File: src/rtl/usb_clock_endp_if.sv
// SIE IN-endpoint handshake between the clock endpoint (master) and usb_sie (slave).
interface usb_clock_endp_if;
    logic       in_req;
    logic       in_ack;
    logic [7:0] endpi_data;
    logic       endpi_valid;
    logic       endpi_crc16;
    logic       endpi_ready;

    // Endpoint side: produces the byte stream, consumes tokens and ready.
    modport master (
        output endpi_data,
        output endpi_valid,
        output endpi_crc16,
        input  endpi_ready,
        input  in_req,
        input  in_ack
    );

    // SIE side: issues tokens and ready, consumes the byte stream.
    modport slave (
        input  endpi_data,
        input  endpi_valid,
        input  endpi_crc16,
        output endpi_ready,
        output in_req,
        output in_ack
    );
endinterface

File: src/rtl/usb_clock_endp.sv
// IN endpoint that serves a coherent DCF77 date/time snapshot as an 8-byte packet.
// The snapshot is kept across host retries so a NAKed/lost packet is resent unchanged.
module usb_clock_endp #(
    parameter int unsigned PKT_LEN = 8,
    parameter int unsigned TIMEOUT = 1024
) (
    input  logic                    clk,
    input  logic                    reset,
    input  logic [7:0]              year,
    input  logic [7:0]              month,
    input  logic [7:0]              day,
    input  logic [2:0]              day_of_week,
    input  logic [7:0]              hour,
    input  logic [7:0]              minute,
    input  logic [7:0]              second,
    input  logic                    dcf77_sync,
    input  logic                    dcf77_error,
    usb_clock_endp_if.master        endp,
    output logic                    busy,
    output logic [7:0]              seq
);

    localparam int unsigned IW = $clog2(PKT_LEN);
    localparam int unsigned TW = $clog2(TIMEOUT);

    typedef enum logic [1:0] {
        IDLE     = 2'd0,
        SNAP     = 2'd1,
        SEND     = 2'd2,
        WAIT_ACK = 2'd3
    } state_t;

    state_t                  state;
    logic [PKT_LEN-1:0][7:0] snap;
    logic [IW-1:0]           idx;
    logic [TW-1:0]           tcnt;

    logic                    accept_c;
    logic                    last_c;
    logic [IW-1:0]           idx_nxt_c;
    logic                    stall_limit_c;

    // Byte handshake and index bookkeeping helpers.
    assign accept_c      = endp.endpi_valid && endp.endpi_ready;
    assign last_c        = (idx == IW'(PKT_LEN - 1));
    assign idx_nxt_c     = idx + IW'(1);
    assign stall_limit_c = (tcnt == TW'(TIMEOUT - 1));

    // Endpoint FSM: snapshot, stream bytes with stall timeout, wait for host ACK or retry.
    always_ff @(posedge clk or posedge reset) begin
        if (reset) begin
            state            <= IDLE;
            snap             <= '0;
            idx              <= '0;
            tcnt             <= '0;
            seq              <= '0;
            busy             <= 1'b0;
            endp.endpi_data  <= '0;
            endp.endpi_valid <= 1'b0;
            endp.endpi_crc16 <= 1'b0;
        end else begin
            case (state)
                IDLE: begin
                    if (endp.in_req) begin
                        state <= SNAP;
                        busy  <= 1'b1;
                    end
                end

                SNAP: begin
                    // All fields captured on one edge so the packet is coherent.
                    snap             <= {seq, second, minute, hour,
                                         {dcf77_sync, dcf77_error, 3'b000, day_of_week},
                                         day, month, year};
                    idx              <= '0;
                    tcnt             <= '0;
                    endp.endpi_data  <= year;
                    endp.endpi_valid <= 1'b1;
                    endp.endpi_crc16 <= (PKT_LEN == 1);
                    state            <= SEND;
                end

                SEND: begin
                    if (accept_c) begin
                        tcnt <= '0;
                        if (last_c) begin
                            endp.endpi_data  <= '0;
                            endp.endpi_valid <= 1'b0;
                            endp.endpi_crc16 <= 1'b0;
                            state            <= WAIT_ACK;
                        end else begin
                            idx              <= idx_nxt_c;
                            endp.endpi_data  <= snap[idx_nxt_c];
                            endp.endpi_crc16 <= (idx_nxt_c == IW'(PKT_LEN - 1));
                        end
                    end else if (stall_limit_c) begin
                        // SIE stopped draining: give up, host will re-issue IN.
                        endp.endpi_data  <= '0;
                        endp.endpi_valid <= 1'b0;
                        endp.endpi_crc16 <= 1'b0;
                        idx              <= '0;
                        tcnt             <= '0;
                        busy             <= 1'b0;
                        state            <= IDLE;
                    end else begin
                        tcnt <= tcnt + TW'(1);
                    end
                end

                WAIT_ACK: begin
                    // ACK takes priority over a simultaneous retry token.
                    if (endp.in_ack) begin
                        seq   <= seq + 8'd1;
                        busy  <= 1'b0;
                        state <= IDLE;
                    end else if (endp.in_req) begin
                        idx              <= '0;
                        tcnt             <= '0;
                        endp.endpi_data  <= snap[0];
                        endp.endpi_valid <= 1'b1;
                        endp.endpi_crc16 <= (PKT_LEN == 1);
                        state            <= SEND;
                    end
                end

                default: begin
                    busy  <= 1'b0;
                    state <= IDLE;
                end
            endcase
        end
    end

endmodule

File: src/flat_wrapper.sv
// flat-port wrapper written by rule: the top's interface ports become plain ports
module usb_clock_endp_flat 
#(
    parameter int unsigned PKT_LEN = 8,
    parameter int unsigned TIMEOUT = 1024
)
  (clk, reset, year, month, day, day_of_week, hour, minute, second, dcf77_sync, dcf77_error, busy, seq, endp_endpi_data, endp_endpi_valid, endp_endpi_crc16, endp_endpi_ready, endp_in_req, endp_in_ack);
  usb_clock_endp_if endp_i ();
  input  logic clk;
  input  logic reset;
  input  logic [7:0] year;
  input  logic [7:0] month;
  input  logic [7:0] day;
  input  logic [2:0] day_of_week;
  input  logic [7:0] hour;
  input  logic [7:0] minute;
  input  logic [7:0] second;
  input  logic dcf77_sync;
  input  logic dcf77_error;
  output logic busy;
  output logic [7:0] seq;
  output wire logic [$bits(endp_i.endpi_data)-1:0] endp_endpi_data;
  output wire logic [$bits(endp_i.endpi_valid)-1:0] endp_endpi_valid;
  output wire logic [$bits(endp_i.endpi_crc16)-1:0] endp_endpi_crc16;
  input wire logic [$bits(endp_i.endpi_ready)-1:0] endp_endpi_ready;
  input wire logic [$bits(endp_i.in_req)-1:0] endp_in_req;
  input wire logic [$bits(endp_i.in_ack)-1:0] endp_in_ack;
  assign endp_endpi_data = endp_i.endpi_data;
  assign endp_endpi_valid = endp_i.endpi_valid;
  assign endp_endpi_crc16 = endp_i.endpi_crc16;
  assign endp_i.endpi_ready = endp_endpi_ready;
  assign endp_i.in_req = endp_in_req;
  assign endp_i.in_ack = endp_in_ack;
  usb_clock_endp #(.PKT_LEN(PKT_LEN), .TIMEOUT(TIMEOUT)) u_core (.clk(clk), .reset(reset), .year(year), .month(month), .day(day), .day_of_week(day_of_week), .hour(hour), .minute(minute), .second(second), .dcf77_sync(dcf77_sync), .dcf77_error(dcf77_error), .endp(endp_i), .busy(busy), .seq(seq));
endmodule
File: config.mk
export PLATFORM = asap7
export DESIGN_NAME = usb_clock_endp_flat
export DESIGN_NICKNAME = d
export VERILOG_FILES = /design/src/rtl/usb_clock_endp_if.sv /design/src/rtl/usb_clock_endp.sv /design/src/flat_wrapper.sv
export SDC_FILE = /design/constraint.sdc
export NUM_CORES = 1
export LEC_CHECK = 0
export BUFFER_PORTS_ARGS = -buffer_cell BUFx2_ASAP7_75t_R
export CAP_MARGIN = 10
export CORE_MARGIN = 1.2
export CORE_UTILIZATION = 63
export CORNER = WC
export DETAILED_ROUTE_END_ITERATION = 8
export PLACE_DENSITY = 0.87
export SLEW_MARGIN = 10
export SYNTH_ARGS = -nofsm -noshare
export SYNTH_HDL_FRONTEND = slang
export SYNTH_SLANG_ARGS = --single-unit
File: constraint.sdc
# times in ps, capacitances in fF
create_clock -name clk -period 1110 [get_ports clk]
set_input_delay 55.5 -clock clk [delete_from_list [all_inputs] [get_ports clk]]
set_output_delay 55.5 -clock clk [all_outputs]
set_load 1 [all_outputs]
File: asap7_excerpts/config.mk
# Excerpt of asap7/config.mk
# A value set with ?= is a default, which the design's own settings replace.
export DONT_USE_CELLS          = *x1p*_ASAP7* *xp*_ASAP7*
export DONT_USE_CELLS          += SDF* ICG*
export MIN_ROUTING_LAYER       ?= M2
export MIN_CLK_ROUTING_LAYER   ?= M4
export MAX_ROUTING_LAYER       ?= M7
File: asap7_excerpts/tech.lef
# Excerpt of asap7/lef/asap7_tech_1x_201209.lef
LAYER M2
  TYPE ROUTING ;
  DIRECTION HORIZONTAL ;
  WIDTH 0.018 ;
  PITCH 0.045 0.036 ;
END M2
LAYER M3
  TYPE ROUTING ;
  DIRECTION VERTICAL ;
  PITCH 0.036 ;
  WIDTH 0.018 ;
END M3
LAYER M4
  TYPE ROUTING ;
  DIRECTION HORIZONTAL ;
  PITCH 0.048 ;
  WIDTH 0.024 ;
END M4
LAYER M5
  TYPE ROUTING ;
  DIRECTION VERTICAL ;
  PITCH 0.048 ;
  WIDTH 0.024 ;
END M5
LAYER M6
  TYPE ROUTING ;
  DIRECTION HORIZONTAL ;
  PITCH 0.064 ;
  WIDTH 0.032 ;
END M6
LAYER M7
  TYPE ROUTING ;
  DIRECTION VERTICAL ;
  PITCH 0.064 ;
  WIDTH 0.032 ;
  TYPE ROUTING ;
  DIRECTION VERTICAL ;
END M7
# Excerpt of asap7/lef/asap7sc7p5t_28_R_1x_220121a.lef
SITE asap7sc7p5t
  CLASS CORE ;
  SIZE 0.054 BY 0.270 ;
END asap7sc7p5t
File: asap7_excerpts/setRC.tcl
# Excerpt of asap7/setRC.tcl
# kohm/um and fF/um, for estimates until the routed wires are extracted.
set_layer_rc -layer M2 -resistance 4.62311E-02 -capacitance 1.84542E-01
set_layer_rc -layer M3 -resistance 3.63251E-02 -capacitance 1.53955E-01
set_layer_rc -layer M4 -resistance 2.03083E-02 -capacitance 1.89434E-01
set_layer_rc -layer M5 -resistance 1.93005E-02 -capacitance 1.71593E-01
set_layer_rc -layer M6 -resistance 1.18619E-02 -capacitance 1.76146E-01
set_layer_rc -layer M7 -resistance 1.25311E-02 -capacitance 1.47030E-01
set_wire_rc -signal -resistance 3.23151E-02 -capacitance 1.73323E-01
set_wire_rc -clock -resistance 5.13971E-02 -capacitance 1.44549E-01
File: asap7_excerpts/cells.lib
/* Excerpt of the cell library that the flow read, with its values unchanged. Cells: for some kinds
   of gate, the type with the most total area after synthesis (run 1). Some cells of the worst setup
   path after layout (run 1) are included. Some of that path's arcs have their delay table, in full.
   Of an arc's conditions, only those that set its delay on the path are kept. All files have the
   units and conditions of the first. Everything else is left out. */
/* asap7/lib/NLDM/asap7sc7p5t_AO_RVT_SS_nldm_211120.lib.gz */
library (asap7sc7p5t_AO_RVT_SS_nldm_211120) {
  delay_model : table_lookup;
  capacitive_load_unit (1,ff);
  leakage_power_unit : "1pW";
  time_unit : "1ps";
  voltage_unit : "1V";
  input_threshold_pct_fall : 50;
  input_threshold_pct_rise : 50;
  nom_temperature : 100;
  nom_voltage : 0.63;
  output_threshold_pct_fall : 50;
  output_threshold_pct_rise : 50;
  slew_lower_threshold_pct_fall : 10;
  slew_lower_threshold_pct_rise : 10;
  slew_upper_threshold_pct_fall : 90;
  slew_upper_threshold_pct_rise : 90;
  operating_conditions (PVT_0P63V_100C) {
    process : 1;
    temperature : 100;
    voltage : 0.63;
  }
  lu_table_template (delay_template_7x7_x1) {
    variable_1 : input_net_transition;
    variable_2 : total_output_net_capacitance;
  }
  cell (AOI211x1_ASAP7_75t_R) {
    area : 0.17496;
    pin (Y) {
      direction : output;
      function : "(!A1 * !B * !C) + (!A2 * !B * !C)";
      timing () {
        related_pin : "A1";
        timing_sense : negative_unate;
        timing_type : combinational;
        cell_fall (delay_template_7x7_x1) {
          index_1 ("5, 10, 20, 40, 80, 160, 320");
          index_2 ("0.72, 1.44, 2.88, 5.76, 11.52, 23.04, 46.08");
          values ( \
            "20.0513, 26.5574, 39.3352, 64.6079, 114.926, 215.311, 415.942", \
            "21.3369, 27.8431, 40.6464, 65.9334, 116.217, 216.664, 417.283", \
            "23.917, 30.4087, 43.3054, 68.5675, 118.867, 219.301, 419.899", \
            "29.0513, 35.7462, 48.6161, 73.9277, 124.267, 224.725, 425.278", \
            "37.3267, 45.2822, 59.1194, 84.3061, 134.562, 235.325, 435.829", \
            "50.3652, 59.7646, 76.7004, 105.448, 156.728, 257.14, 457.487", \
            "69.8661, 82.2833, 103.992, 139.109, 197.706, 300.8, 500.796" \
          );
        }
      }
    }
    pin (A1) {
      direction : input;
      capacitance : 0.760731;
      rise_capacitance : 0.758134;
      fall_capacitance : 0.760731;
    }
    pin (A2) {
      direction : input;
      capacitance : 0.842862;
      rise_capacitance : 0.833361;
      fall_capacitance : 0.842862;
    }
    pin (B) {
      direction : input;
      capacitance : 0.820116;
      rise_capacitance : 0.811382;
      fall_capacitance : 0.820116;
    }
    pin (C) {
      direction : input;
      capacitance : 0.904409;
      rise_capacitance : 0.904409;
      fall_capacitance : 0.901558;
    }
  }
}
/* asap7/lib/NLDM/asap7sc7p5t_INVBUF_RVT_SS_nldm_220122.lib.gz */
library (asap7sc7p5t_INVBUF_RVT_SS_nldm_211120) {
  lu_table_template (delay_template_7x7_x1) {
    variable_1 : input_net_transition;
    variable_2 : total_output_net_capacitance;
  }
  cell (BUFx2_ASAP7_75t_R) {
    area : 0.0729;
    pin (Y) {
      direction : output;
      function : "A";
      timing () {
        related_pin : "A";
        timing_sense : positive_unate;
        timing_type : combinational;
        cell_rise (delay_template_7x7_x1) {
          index_1 ("5, 10, 20, 40, 80, 160, 320");
          index_2 ("1.44, 2.88, 5.76, 11.52, 23.04, 46.08, 92.16");
          values ( \
            "24.4071, 29.7048, 39.3654, 58.0474, 95.0163, 168.819, 316.285", \
            "26.3042, 31.6256, 41.1868, 59.9505, 96.839, 170.67, 318.201", \
            "29.897, 35.1704, 44.8399, 63.53, 100.531, 174.337, 321.807", \
            "36.702, 41.9959, 51.6744, 70.2806, 107.291, 181.112, 328.579", \
            "46.8935, 52.3365, 62.1418, 80.8792, 117.768, 191.583, 339.081", \
            "60.9308, 66.7068, 76.5867, 95.437, 132.318, 205.994, 353.48", \
            "79.8397, 86.3696, 96.8407, 115.442, 152.355, 226.391, 373.977" \
          );
        }
      }
    }
    pin (A) {
      direction : input;
      capacitance : 0.5065;
      rise_capacitance : 0.5065;
      fall_capacitance : 0.506375;
    }
  }
}
/* asap7/lib/NLDM/asap7sc7p5t_OA_RVT_SS_nldm_211120.lib.gz */
library (asap7sc7p5t_OA_RVT_SS_nldm_211120) {
  lu_table_template (delay_template_7x7_x1) {
    variable_1 : input_net_transition;
    variable_2 : total_output_net_capacitance;
  }
  cell (OA211x2_ASAP7_75t_R) {
    area : 0.11664;
    pin (Y) {
      direction : output;
      function : "(A1 * B * C) + (A2 * B * C)";
      timing () {
        related_pin : "B";
        timing_sense : positive_unate;
        timing_type : combinational;
        when : "(A1 * !A2 * C)";
        cell_rise (delay_template_7x7_x1) {
          index_1 ("5, 10, 20, 40, 80, 160, 320");
          index_2 ("1.44, 2.88, 5.76, 11.52, 23.04, 46.08, 92.16");
          values ( \
            "38.8606, 45.3558, 56.3004, 75.8177, 113.157, 187.057, 334.455", \
            "40.259, 46.7814, 57.7156, 77.2451, 114.58, 188.487, 335.882", \
            "42.9015, 49.4173, 60.3467, 79.8734, 117.222, 191.123, 338.524", \
            "48.0849, 54.5806, 65.5004, 85.0264, 122.377, 196.284, 343.685", \
            "56.939, 63.5229, 74.5486, 94.1304, 131.513, 205.408, 352.821", \
            "69.511, 76.3504, 87.5727, 107.378, 145.106, 218.968, 366.325", \
            "85.0829, 92.5913, 104.281, 124.368, 161.913, 236.003, 383.517" \
          );
        }
      }
    }
    pin (A1) {
      direction : input;
      capacitance : 0.452518;
      rise_capacitance : 0.450054;
      fall_capacitance : 0.452518;
    }
    pin (A2) {
      direction : input;
      capacitance : 0.481403;
      rise_capacitance : 0.481403;
      fall_capacitance : 0.480953;
    }
    pin (B) {
      direction : input;
      capacitance : 0.364942;
      rise_capacitance : 0.364942;
      fall_capacitance : 0.359935;
    }
    pin (C) {
      direction : input;
      capacitance : 0.375156;
      rise_capacitance : 0.375156;
      fall_capacitance : 0.368269;
    }
  }
  cell (OA21x2_ASAP7_75t_R) {
    area : 0.10206;
    leakage_power () {
      value : 2495.68;
    }
    pin (Y) {
      direction : output;
      function : "(A1 * B) + (A2 * B)";
    }
    pin (A1) {
      direction : input;
      capacitance : 0.513005;
      rise_capacitance : 0.508331;
      fall_capacitance : 0.513005;
    }
    pin (A2) {
      direction : input;
      capacitance : 0.542924;
      rise_capacitance : 0.542924;
      fall_capacitance : 0.542145;
    }
    pin (B) {
      direction : input;
      capacitance : 0.531608;
      rise_capacitance : 0.531608;
      fall_capacitance : 0.525547;
    }
  }
}
/* asap7/lib/NLDM/asap7sc7p5t_SEQ_RVT_SS_nldm_220123.lib */
library (asap7sc7p5t_SEQ_RVT_SS_nldm_220123) {
  cell (DFFASRHQNx1_ASAP7_75t_R) {
    area : 0.37908;
    leakage_power () {
      value : 4004.39;
    }
    pin (QN) {
      direction : output;
      function : "IQN";
    }
    pin (CLK) {
      direction : input;
      capacitance : 0.433982;
      rise_capacitance : 0.433982;
      fall_capacitance : 0.433396;
    }
    pin (D) {
      direction : input;
      capacitance : 0.527811;
      rise_capacitance : 0.527811;
      fall_capacitance : 0.521693;
    }
    pin (RESETN) {
      direction : input;
      capacitance : 0.704025;
      rise_capacitance : 0.704025;
      fall_capacitance : 0.701066;
    }
    pin (SETN) {
      direction : input;
      capacitance : 1.02641;
      rise_capacitance : 1.02641;
      fall_capacitance : 1.0259;
    }
    ff (IQN,IQNN) {
      clear : "!SETN";
      clocked_on : "CLK";
      next_state : "!D";
      preset : "!RESETN";
    }
  }
}
/* asap7/lib/NLDM/asap7sc7p5t_SIMPLE_RVT_SS_nldm_211120.lib.gz */
library (asap7sc7p5t_SIMPLE_RVT_SS_nldm_211120) {
  cell (NAND2x1_ASAP7_75t_R) {
    area : 0.08748;
    leakage_power () {
      value : 1019.9;
    }
    pin (Y) {
      direction : output;
      function : "(!A) + (!B)";
    }
    pin (A) {
      direction : input;
      capacitance : 0.924899;
      rise_capacitance : 0.924899;
      fall_capacitance : 0.89242;
    }
    pin (B) {
      direction : input;
      capacitance : 0.924444;
      rise_capacitance : 0.924352;
      fall_capacitance : 0.924444;
    }
  }
  cell (OR3x1_ASAP7_75t_R) {
    area : 0.08748;
    leakage_power () {
      value : 1201.74;
    }
    pin (Y) {
      direction : output;
      function : "(A) + (B) + (C)";
    }
    pin (A) {
      direction : input;
      capacitance : 0.549179;
      rise_capacitance : 0.549179;
      fall_capacitance : 0.548439;
    }
    pin (B) {
      direction : input;
      capacitance : 0.510903;
      rise_capacitance : 0.504309;
      fall_capacitance : 0.510903;
    }
    pin (C) {
      direction : input;
      capacitance : 0.511424;
      rise_capacitance : 0.50249;
      fall_capacitance : 0.511424;
    }
  }
}
== After elaboration in Yosys (flattened, before gate mapping) ==
Cells that the tools add are included.

* Bits in registers: 95
* Input port bits: 58

* Add/subtract/negate cells: 3
* Multiplexer cells: 40
* Reduce and logical (&&, ||, !) cells: 11
* $lt $le $gt $ge: 1
* Equal/unequal tests: 16

{| class="wikitable"
|+ Operators with widths
! operator !! number
|-
| $mux 8 || 6
|-
| $mux 10 || 4
|-
| $pmux 10 s3 || 1
|-
| $bmux 8 s3 || 1
|-
| $pmux 8 s3 || 1
|-
| $mux 3 || 5
|-
| $reduce_and 5->1 || 3
|-
| $mux 2 || 6
|-
| $mux 1 || 11
|-
| $add 10x1->10 const B || 1
|-
| $eq 10x10->1 const B || 1
|-
| $ne 2x2->1 const B || 5
|-
| $ne 3x3->1 const B || 3
|-
| $pmux 1 s3 || 3
|-
| $pmux 3 s3 || 1
|-
| $add 8x1->8 const B || 1
|-
| $pmux 2 s4 || 1
|-
| $reduce_and 4->1 || 2
|-
| $eq 3x3->1 const B || 2
|-
| $reduce_bool 3->1 || 2
|-
| $eq 2x2->1 const B || 2
|-
| $lt 3x4->1 const B || 1
|-
| $add 3x1->3 const B || 1
|-
| $ne 3x1->1 const B || 1
|-
| 6 further kinds || 6
|}

== Logic depth before layout (Yosys ltp) ==
Gate-level depths: netlist (run 1).

* Word-level depth: 6
* Depth in mapped cells: 8

== Worst setup path after synthesis (run 1) ==
Ideal clock, no wire load.

* Path kind: flip-flop to flip-flop
* Start point: register u_core.tcnt[1]
* End point: register u_core.endp.endpi_data[5] (netlist name)
* Slack: 645.0 ps
* Arrival time: 452.6 ps
* Cell stages (with the launch flop): 7
* Required time: 1,097.6 ps
* Clock period less this slack: 465.0 ps
* Cells stage by stage: DFFASRHQNx1 > OR4x1 > OR4x1 > AO221x1 > BUFx6f > AO221x1 > OA22x2

* Word-level cells in the longest chain between the ends: 3

{| class="wikitable"
|+ Ends and longest elaborated chain
! element !! RTL line !! RTL
|-
| start: declaration || usb_clock_endp.sv:36 || <nowiki>logic [TW-1:0] tcnt;</nowiki>
|-
| start signal: assignment || usb_clock_endp.sv:106 || <nowiki>tcnt <= tcnt + TW'(1);</nowiki>
|-
| $eq 10x10->1 || usb_clock_endp.sv:47 || <nowiki>assign stall_limit_c = (tcnt == TW'(TIMEOUT - 1));</nowiki>
|-
| $ne 3x1->1 (no source line) || n/a ||
|-
| $reduce_and 4->1 (no source line) || n/a ||
|}

Every way passes these cells.
A chain may end at the register's enable or synchronous reset.

== Final worst setup path (run 1) ==
* Start point: register u_core.state[0]
* End point: register u_core.endp.endpi_data[7] (netlist name)

* Word-level cells in the longest chain between the ends: 3
* Elaborated cells between the ends (all ways): 9
* Classes of those cells: 6 x eq/ne; 1 x mux; 2 x reduce/logical

{| class="wikitable"
|+ Ends and longest elaborated chain
! element !! RTL line !! RTL
|-
| start: declaration || usb_clock_endp.sv:33 || <nowiki>state_t state;</nowiki>
|-
| start signal: assignment || usb_clock_endp.sv:52 || <nowiki>state <= IDLE;</nowiki>
|-
| start signal: assignment || usb_clock_endp.sv:65 || <nowiki>state <= SNAP;</nowiki>
|-
| start signal: assignment || usb_clock_endp.sv:80 || <nowiki>state <= SEND;</nowiki>
|-
| $eq 2x2->1 / $eq 2x1->1 (equally long branches) || usb_clock_endp.sv:62 || <nowiki>case (state)</nowiki>
|-
| $ne 3x1->1 (no source line), or another cell as far along || n/a ||
|-
| $reduce_and 4->1 (no source line) || n/a ||
|}

Several ways; a longest one is shown, not always the timed one.

== Cells and area after synthesis (run 1), for the excerpt's cell types ==
{| class="wikitable"
|+ Instances and area
! library cell !! number !! area of all instances (um2)
|-
| DFFASRHQNx1 || 95 || 36.013
|-
| OA21x2 || 79 || 8.063
|-
| NAND2x1 || 55 || 4.811
|-
| OR3x1 || 37 || 3.237
|-
| BUFx2 || 29 || 2.114
|-
| OA211x2 || 16 || 1.866
|-
| AOI211x1 || 1 || 0.175
|-
| other types (26) || 185 || 16.563
|-
| all cells || 497 || 72.842
|}

== Worst setup path after layout (run 1), arc by arc ==
With extracted wires. A load is pins plus wire; the timer also models wire resistance, so a delay can differ from the table's value at that load.

* Path kind: flip-flop to flip-flop
* Launch clock arrival: 93.5 ps

{| class="wikitable"
|+ Arcs
! library cell !! timing arc !! edge in and out !! input wire delay (ps) !! input transition (ps) !! fanout !! output load (fF) !! arc delay (ps) !! arrival at the output (ps)
|-
| DFFASRHQNx1 || CLK -> QN || rise -> rise || 0.0 || 38.9 || 11 || 7.79 || 144.7 || 238.1
|-
| BUFx2 || A -> Y || rise -> rise || 1.0 || 133.1 || 29 || 19.10 || 111.4 || 350.5
|-
| OA211x2 || B -> Y || rise -> rise || 0.4 || 151.8 || 8 || 6.22 || 87.6 || 438.4
|-
| AOI211x1 || A1 -> Y || rise -> fall || 0.4 || 58.7 || 8 || 7.08 || 89.6 || 528.4
|-
| BUFx2 || A -> Y || fall -> fall || 0.6 || 154.5 || 6 || 5.69 || 77.9 || 606.9
|-
| OA211x2 || B -> Y || fall -> fall || 1.0 || 41.3 || 1 || 1.20 || 64.0 || 671.8
|-
| AOI22x1 || B2 -> Y || fall -> rise || 0.1 || 23.2 || 1 || 0.67 || 21.8 || 693.7
|}

* Arrival time: 693.8 ps
* Required time: 1,172.0 ps
* Slack: 478.2 ps

==> results of run 1 <==
state kept, by name, summed over array words and instances (netlist names), 2 cells and up:
signal / flops
u_core.state: 2
u_core.idx: 3
u_core.tcnt: 10
u_core.snap: 61
u_core.seq: 8
u_core.endp.endpi_data: 8
kinds of logic (layout without fill, tap and decap cells):
| family | count (synthesis) | after routing | share of synthesized area [%] |
|---|---|---|---|
| flip-flops | 95 | 95 | 49.4 |
| other | 1 | 95 | 0.0600 |
| buffers and inverters | 97 | 191 | 7.73 |
| AND/OR/NAND/NOR | 139 | 139 | 17.2 |
| AO/OA/AOI/OAI | 159 | 159 | 24.2 |
| XOR/XNOR | 6 | 6 | 1.32 |
Yosys cell counts:
cell type,n
OR5x1_ASAP7_75t_R,1
OR4x2_ASAP7_75t_R,2
AO22x1_ASAP7_75t_R,3
INVx1_ASAP7_75t_R,61
XNOR2x2_ASAP7_75t_R,6
OR5x2_ASAP7_75t_R,1
OA21x2_ASAP7_75t_R,79
BUFx6f_ASAP7_75t_R,3
AOI221x1_ASAP7_75t_R,1
OAI21x1_ASAP7_75t_R,5
AO221x1_ASAP7_75t_R,9
OA211x2_ASAP7_75t_R,16
NOR2x1_ASAP7_75t_R,8
TIEHIx1_ASAP7_75t_R,1
OR4x1_ASAP7_75t_R,8
OA22x2_ASAP7_75t_R,6
AOI22x1_ASAP7_75t_R,3
BUFx4f_ASAP7_75t_R,2
OR2x2_ASAP7_75t_R,3
AOI211x1_ASAP7_75t_R,1
AND3x1_ASAP7_75t_R,3
DFFASRHQNx1_ASAP7_75t_R,95
AOI21x1_ASAP7_75t_R,9
BUFx2_ASAP7_75t_R,29
BUFx3_ASAP7_75t_R,2
OAI22x1_ASAP7_75t_R,3
AO32x1_ASAP7_75t_R,5
OR3x1_ASAP7_75t_R,37
AND4x1_ASAP7_75t_R,6
AND2x2_ASAP7_75t_R,13
AO21x1_ASAP7_75t_R,19
AND5x1_ASAP7_75t_R,2
NAND2x1_ASAP7_75t_R,55
worst max-delay path by stage:
stage                                 from                                     to  slack, ps
2_1_floorplan                        reset                u_core.busy$_DFFE_PP0P_        611
3_3_place_gp   u_core.state[0]$_DFFE_PP0P_  u_core.endp.endpi_data[7]$_DFFE_PP0P_        504
3_5_place_dp   u_core.state[0]$_DFFE_PP0P_  u_core.endp.endpi_data[7]$_DFFE_PP0P_        491
4_1_cts        u_core.state[0]$_DFFE_PP0P_  u_core.endp.endpi_data[7]$_DFFE_PP0P_        485
5_1_grt        u_core.state[0]$_DFFE_PP0P_  u_core.endp.endpi_data[7]$_DFFE_PP0P_        462
6_report       u_core.state[0]$_DFFE_PP0P_  u_core.endp.endpi_data[7]$_DFFE_PP0P_        478
repair_timing:
action                                 4_1_cts  5_1_grt
endpoints found under the hold margin       31        0
hold buffers                                31        0
resized for setup                            0        0
layer usage:
metal | global-route usage, % | vias up | share of wire (%)
M1 | - | 1972 | -
M2 | 24.2 | 2913 | 34
M3 | 20.5 | 437 | 49
M4 | 3.06 | 63 | 13
M5 | 3.59 | 0 | 3.8
M6 | 0 | 0 | 0
M7 | 0 | - | 0
area by class of cell:
type | instances | area (sq um) | area share (%)
Tie cell | 95 | 4.16 | 4.80
Clock inverter | 3 | 0.262 | 0.303
Multi-Input combinational cell | 304 | 31.2 | 36.0
Sequential cell | 95 | 36.0 | 41.6
Timing Repair Buffer | 114 | 8.33 | 9.62
Inverter | 61 | 2.71 | 3.14
Tap cell | 78 | 2.27 | 2.63
Clock buffer | 13 | 1.60 | 1.85
placed cells by master, fill, tap and decap left out, drive strengths merged:
cell,Yosys,routed
BUF,36,127
DFFASRHQN,95,95
TIEHI,1,95
OA21,79,79
INV,61,64
NAND2,55,55
OR3,37,37
AO21,19,19
OA211,16,16
AND2,13,13
OR4,10,10
AOI21,9,9
AO221,9,9
NOR2,8,8
AND4,6,6
OA22,6,6
XNOR2,6,6
OAI21,5,5
AO32,5,5
OR2,3,3
AND3,3,3
AO22,3,3
AOI22,3,3
OAI22,3,3
AND5,2,2
OR5,2,2
AOI211,1,1
AOI221,1,1
per-stage QoR:
stage | instances | setup slack, ps | hold WS (ps) | utilization, % | total power, uW
after floorplan | 591 | 611 | 70.3 | - | 343
after global placement | 716 | 504 | 85.5 | 73.2 | 363
after detailed placement | 716 | 491 | 86.1 | 73.2 | 367
after CTS | 763 | 485 | 5.54 | 76.8 | 415
after global routing | 763 | 462 | 4.04 | 76.8 | 431
final | 763 | 478 | 0.635 | 76.8 | 416
report_power, final:
group | leakage, uW | switching, uW | internal (uW) | total, uW
clock network | 0.0328 | 25.6 | 22.1 | 47.7
logic | 0.491 | 98.6 | 108 | 207
registers | 0.240 | 27.3 | 134 | 161
total | 0.764 | 151 | 264 | 416
==> impl_results.md, run 1 <==
* Reg-to-reg setup timing slack at between 400 and 500 ps
* Die Wd at between 10 and 15 microns
* Worst voltage drop across the vdd grid at between 2 and 2.5 mV
* Via/cell ratio at 7.06
* Number of fill cells in the layout at 550
* Post-Syn Area per Cell at 0.147 sq um
* Post-route clock skew at 7.19 ps
* Bufs on Longest Clock Path at 2
* Setup TNS at 0 ps
* Critical path capture point type: flop
* Count of H-tree levels built during CTS at 3
* Post-synth top area share at 49.4%
* Initial Util at 64.7%
* Cell types occupying the most area after synthesis: DFFASRHQNx1_ASAP7_75t_R (49%), OA21x2_ASAP7_75t_R (11%), NAND2x1_ASAP7_75t_R (6.6%)
* Final Critical Period at 632 ps
* Layout-stage area growth over the synthesis result at 18.8%
* Register bit total from synthesis at 95
* DRC viols at 0
* Total M3 wirelength after detailed routing at ~720 microns
* Largest stage delay on the critical path at 145 ps
* Final period util at a little under three fifths
* Path category of the worst min-delay check: input pin to asynchronous set/reset pin
* Count of yosys warnings during synthesis at 1
* CTS Root Buffer Type: BUFx4_ASAP7_75t_R
* Area enclosed by the die boundary at 173 sq um
* Hold Vio Cnt, Final at 0
* Worst Path Buf+Inv at 2
* First-pass GRT wire length at around 2.4 mm
* CTS tree: built
* Setup-violating endpoint count in the final report at 0
* I/O pin cnt at 77
* Hpwl dp at between 1 and 1.5 mm
* Antenna viol nets, final at 0
* Sum of routed wire length over all layers at between 1 and 1.5 mm
* Clock insertion delay at the later pin of the skew report at between 90 and 100 ps
* Placeable Area at between 100 and 150 sq um
* Number of port buffers at 76
* Outcome: finished, final reports clean
* Post-Synthesis Cells at between 400 and 500
* Inserted Clock Buffers at 9
* Total M4 wirelength after detailed routing at between 150 and 200 microns
* Remaining global-route overflow at 0
* Placed cell area at 82.4 sq um
* Path depth of the worst reg2reg path at 6
* Critical path cell sequence: BUFx2 > OA211x2 > AOI211x1 > BUFx2 > OA211x2 > AOI22x1
* Number of max-slew violations in the final report at 0
* Worst R2R End: u_core.endp.endpi_data[7]$_DFFE_PP0P_
* Number of clock sinks at 95
* Post-synth top area cell: DFFASRHQNx1_ASAP7_75t_R
* Worst setup path class: flop to flop
* Count of maximum capacitance violations at 0
* Clock slew seen by the registers of the worst setup and hold paths at around 40 ps
* Standard-cell rows at 39
* Actual transition at the worst max-transition pin at 247 ps
* Worst Setup Start Kind: flop
* Leakage at 0.764 uW
* Routed wirelength normalized by instance count at approximately 1.9 microns
* Share of post-route cells with drive strength above 1 at approximately 38%
* Share of synthesized area occupied by flip-flops and latches at between 40 and 50%
* Cell with the largest stage delay on the worst path: DFFASRHQNx1_ASAP7_75t_R
* Unrepaired setup endpoints after global routing: false
* Pin count of the biggest net entering global routing at 62
* Number of DRC markers in iteration 0 at about 150
* DR pass1 iterations at 4
* Diode count at 0
* Fin nets at between 700 and 800
* Crit path arrival time at a little under 700 ps
* Crit path depth at 6
* Post-CTS Repair Setup Buffers at 0
* Start of the worst register-to-register path: u_core.state[0]$_DFFE_PP0P_
* Achievable Freq at 1580 MHz
* Die Y-Extent at approximately 13 microns
* Power density normalized to cell area at 4810 nW/um^2
* Post-route cell area at between 80 and 90 sq um
* Vias in the first global route at about 5000
* Cell variety after synth at 33
* Top fanout value on the critical path at 29
* Routability congestion estimate from global placement at 0.570
* M2 routed wirelength after detailed routing at between 400 and 500 microns
* All-Layer GR Usage at approximately a tenth
* Required time at the endpoint of the critical path at between 1000 and 1500 ps
* DR vias at approximately 5400
* Worst max-slew margin expressed relative to the limit at around 23%
* Syn Std Cell Area at about 73 sq um
* Worst path top cell family by delay: compound AO/OA/AOI/OAI gates
(Power assumes the default switching activity.)
==> run 2, diff against run 1 <==
--- a/config.mk
+++ b/config.mk
@@ -8,10 +8,10 @@
 export BUFFER_PORTS_ARGS = -buffer_cell BUFx2_ASAP7_75t_R
 export CAP_MARGIN = 10
 export CORE_MARGIN = 1.2
-export CORE_UTILIZATION = 63
+export CORE_UTILIZATION = 58
 export CORNER = WC
 export DETAILED_ROUTE_END_ITERATION = 8
-export PLACE_DENSITY = 0.87
+export PLACE_DENSITY = 0.82
 export SLEW_MARGIN = 10
 export SYNTH_ARGS = -nofsm -noshare
 export SYNTH_HDL_FRONTEND = slang
==> constraint.sdc (replaced) <==
# times in ps, capacitances in fF
create_clock -name clk -period 660 [get_ports clk]
set_input_delay 33 -clock clk [delete_from_list [all_inputs] [get_ports clk]]
set_output_delay 33 -clock clk [all_outputs]
set_load 1 [all_outputs]
==> impl_results.md, run 2 (synthesis results as in run 1) <==
* Outcome: finished, final reports clean
* Final instance count without filler cells at 819 (+7.3%)
* Actual transition at the worst max-transition pin at 241 ps (-5.89 ps)
* Diode count at 0 (unchanged)
* Placed cell area at 82.8 sq um (+0.57%)
* Path depth of the worst reg2reg path at 5 (-1)
* WHS Path Cells at 3
* Internal power at 452 uW (+71%)
* Worst max-slew margin expressed relative to the limit at 24.5% (+1.8 points)
* Part of the total power dissipated in sequential elements at 37.5% (-1.2 points)
* Path category of the worst min-delay check: input pin to flop
* Inserted Clock Buffers at 9 (unchanged)
* Cell with the largest stage delay on the worst path: DFFASRHQNx1_ASAP7_75t_R
* Start of the worst register-to-register path: u_core.state[1]$_DFFE_PP0P_
* Worst Setup Start Kind: flop
* Hpwl dp at 1.12 mm (+4.6%)
* Die Y-Extent at 13.6 microns (+3.5%)
* Switching part of the total at 36.4% (about the same)
* Post-route clock skew at 6.50 ps (-0.688 ps)
* Required time at the endpoint of the critical path at 728 ps (-444 ps)
* Die Wd at 13.6 microns (+3.5%)
* Critical path cell sequence: INVx1 > OA211x2 > AO221x1 > AO221x1 > OA22x2
* Critical path capture point type: flop
* Most frequent cells in the layout: BUFx2_ASAP7_75t_R (167), DFFASRHQNx1_ASAP7_75t_R (95), TIEHIx1_ASAP7_75t_R (95)
* CTS tree: built
* Combinational share of power at 50.8% (+1.0 points)
* Remaining global-route overflow at 0 (unchanged)
* Area enclosed by the die boundary at 185 sq um (+7.0%)
* Worst path top cell family by delay: compound AO/OA/AOI/OAI gates
* Hold Vio Cnt, Final at 0 (unchanged)
* Worst R2R End: u_core.endp.endpi_data[1]$_DFFE_PP0P_
* Number of port buffers at 76 (unchanged)
* Reg-to-reg setup timing slack at 122 ps (-356 ps)
* Bufs on Longest Clock Path at 2 (unchanged)
* Number of clock sinks at 95 (unchanged)
* Post-route cell area at 90.7 sq um (+4.9%)
* Cell Count Post-Placement at 722 (+0.84%)
* Crit path arrival time at 606 ps (-88 ps)
* Standard-cell rows at 40 (+2.6%)
* Clock share of power at 11.6% (about the same)
* Layout-stage area growth over the synthesis result at 24.5%
* Via/cell ratio at 7.00 (-0.80%)
* Post-CTS Repair Setup Buffers at 0 (unchanged)
* DRC viols at 0 (unchanged)
* Largest stage delay on the critical path at 135 ps (-10 ps)
* Pin count of the biggest net entering global routing at 69 (+11%)
* Clock slew seen by the registers of the worst setup and hold paths at 40 ps (about the same)
* Vias in the first global route at 5099 (+3.0%)
* Power density normalized to cell area at 7850 nW/um^2 (+63%)
* Final period util at 81.5% (+25 points)
* Number of flip-flops under the largest register name at 61 (unchanged)
* DR pass1 iterations at 4 (unchanged)
* Routed wirelength normalized by instance count at 1.97 microns (+1.8%)
* Clock insertion delay at the later pin of the skew report at 96 ps (about the same)
* I/O pin cnt at 77 (unchanged)
* Register ranked first by flip-flop count: u_core.snap
* Number of DRC markers in iteration 0 at 147 (-4.5%)
* Worst setup path class: flop to flop
* Placeable Area at 120 sq um (+6.7%)
* Routability congestion estimate from global placement at 0.578 (+1.4%)
* Worst Path Buf+Inv at 1 (-1)
* DR vias at 5734 (+6.5%)
* Leakage at 0.821 uW (+7.5%)
* Fin nets at 793 (+7.5%)
* Antenna viol nets, final at 0 (unchanged)
* Worst voltage drop across the vdd grid at 5.07 mV (+130%)
* First-pass GRT wire length at 2.53 mm (+4.9%)
* Cell repeated most along the worst path: AO221x1_ASAP7_75t_R
* Most common cell after layout, fill and taps aside: BUFx2_ASAP7_75t_R
* All-Layer GR Usage at 10.8% (+0.39 points)
* Hold slack final at 3.50 ps (+2.87 ps)
* CTS Root Buffer Type: BUFx4_ASAP7_75t_R
* Worst hold path startpoint: minute[0]
* Count of maximum capacitance violations at 0 (unchanged)
* Top fanout value on the critical path at 15 (-48%)
* Final Critical Period at 538 ps (-93.9 ps)
* Share of post-route cells with drive strength above 1 at 42.1% (+4.6 points)
* Achievable Freq at 1860 MHz (+17%)
* Count of H-tree levels built during CTS at 3 (unchanged)
* Setup TNS at 0 ps (unchanged)
* Unrepaired setup endpoints after global routing: false
* Sum of routed wire length over all layers at 1.61 mm (+9.3%)
* Initial Util at 60.6% (-4.1 points)
* Setup-violating endpoint count in the final report at 0 (unchanged)
* Capture endpoint of the worst hold path: u_core.snap[40]$_DFFE_PP0P_
* Switching power of the nets at 259 uW (+71%)
* Number of max-slew violations in the final report at 0 (unchanged)
* Largest regs: u_core.snap x61, u_core.tcnt x10
run 2: cell types whose count changed in the layout (fill, tap and decap cells not counted), sizes merged:
cell  delta
INV      -2
BUF     +56
run 2: how the worst max path moves through the flow:
stage                                     start                               endpoint  slack, ps  cells after the start
floorplan                                 reset                u_core.busy$_DFFE_PP0P_        183                      1
global placement    u_core.state[1]$_DFFE_PP0P_  u_core.endp.endpi_data[5]$_DFFE_PP0P_        144                      5
detailed placement  u_core.state[1]$_DFFE_PP0P_  u_core.endp.endpi_data[1]$_DFFE_PP0P_        138                      5
CTS                 u_core.state[1]$_DFFE_PP0P_  u_core.endp.endpi_data[1]$_DFFE_PP0P_        130                      5
global route        u_core.state[1]$_DFFE_PP0P_  u_core.endp.endpi_data[5]$_DFFE_PP0P_        112                      5
finish              u_core.state[1]$_DFFE_PP0P_  u_core.endp.endpi_data[1]$_DFFE_PP0P_        122                      5
run 2: metrics by stage:
stage          total power, uW  worst slack, ps  utilization [%]
6_report                   712              122             75.5
5_1_grt                    736              112             75.5
4_1_cts                    708              130             75.1
3_5_place_dp               622              138             69.0
3_3_place_gp               615              144             69.0
2_1_floorplan              576              183                -
run 2: timing repair:
item	CTS	global route
hold buffers	76	6
endpoints found under the hold margin	113	6
gates resized for setup	0	0
run 2: power by group through the flow:
stage / clock network [uW] / registers (uW) / logic (uW)
after floorplan: 0 / 261 / 316
after global placement: 0 / 270 / 345
after detailed placement: 0 / 271 / 351
after CTS: 82.8 / 267 / 358
after global routing: 86.8 / 271 / 379
final: 82.7 / 267 / 362
run 2: area by class of cell:
cell class                      instances  area, sq um
Tie cell                               95         4.16
Sequential cell                        95         36.0
Fill cell                             580         29.4
Clock inverter                          1       0.0729
Clock buffer                           14         1.81
Inverter                               61         2.71
Timing Repair Buffer                  169         12.5
Tap cell                               80         2.33
Multi-Input combinational cell        304         31.2
run 2: metal layers:
metal,routed length [microns],GRT usage (%)
M7,0,0
M4,213,2.75
M6,0,0
M2,539,25.6
M5,55,3.41
M3,803,21.6
run 2: worst reg2reg max path: stages, from the launching register on:
cell,delay (ps)
DFFASRHQNx1_ASAP7_75t_R,135
INVx1_ASAP7_75t_R,102
OA211x2_ASAP7_75t_R,85
AO221x1_ASAP7_75t_R,98
AO221x1_ASAP7_75t_R,57
OA22x2_ASAP7_75t_R,33
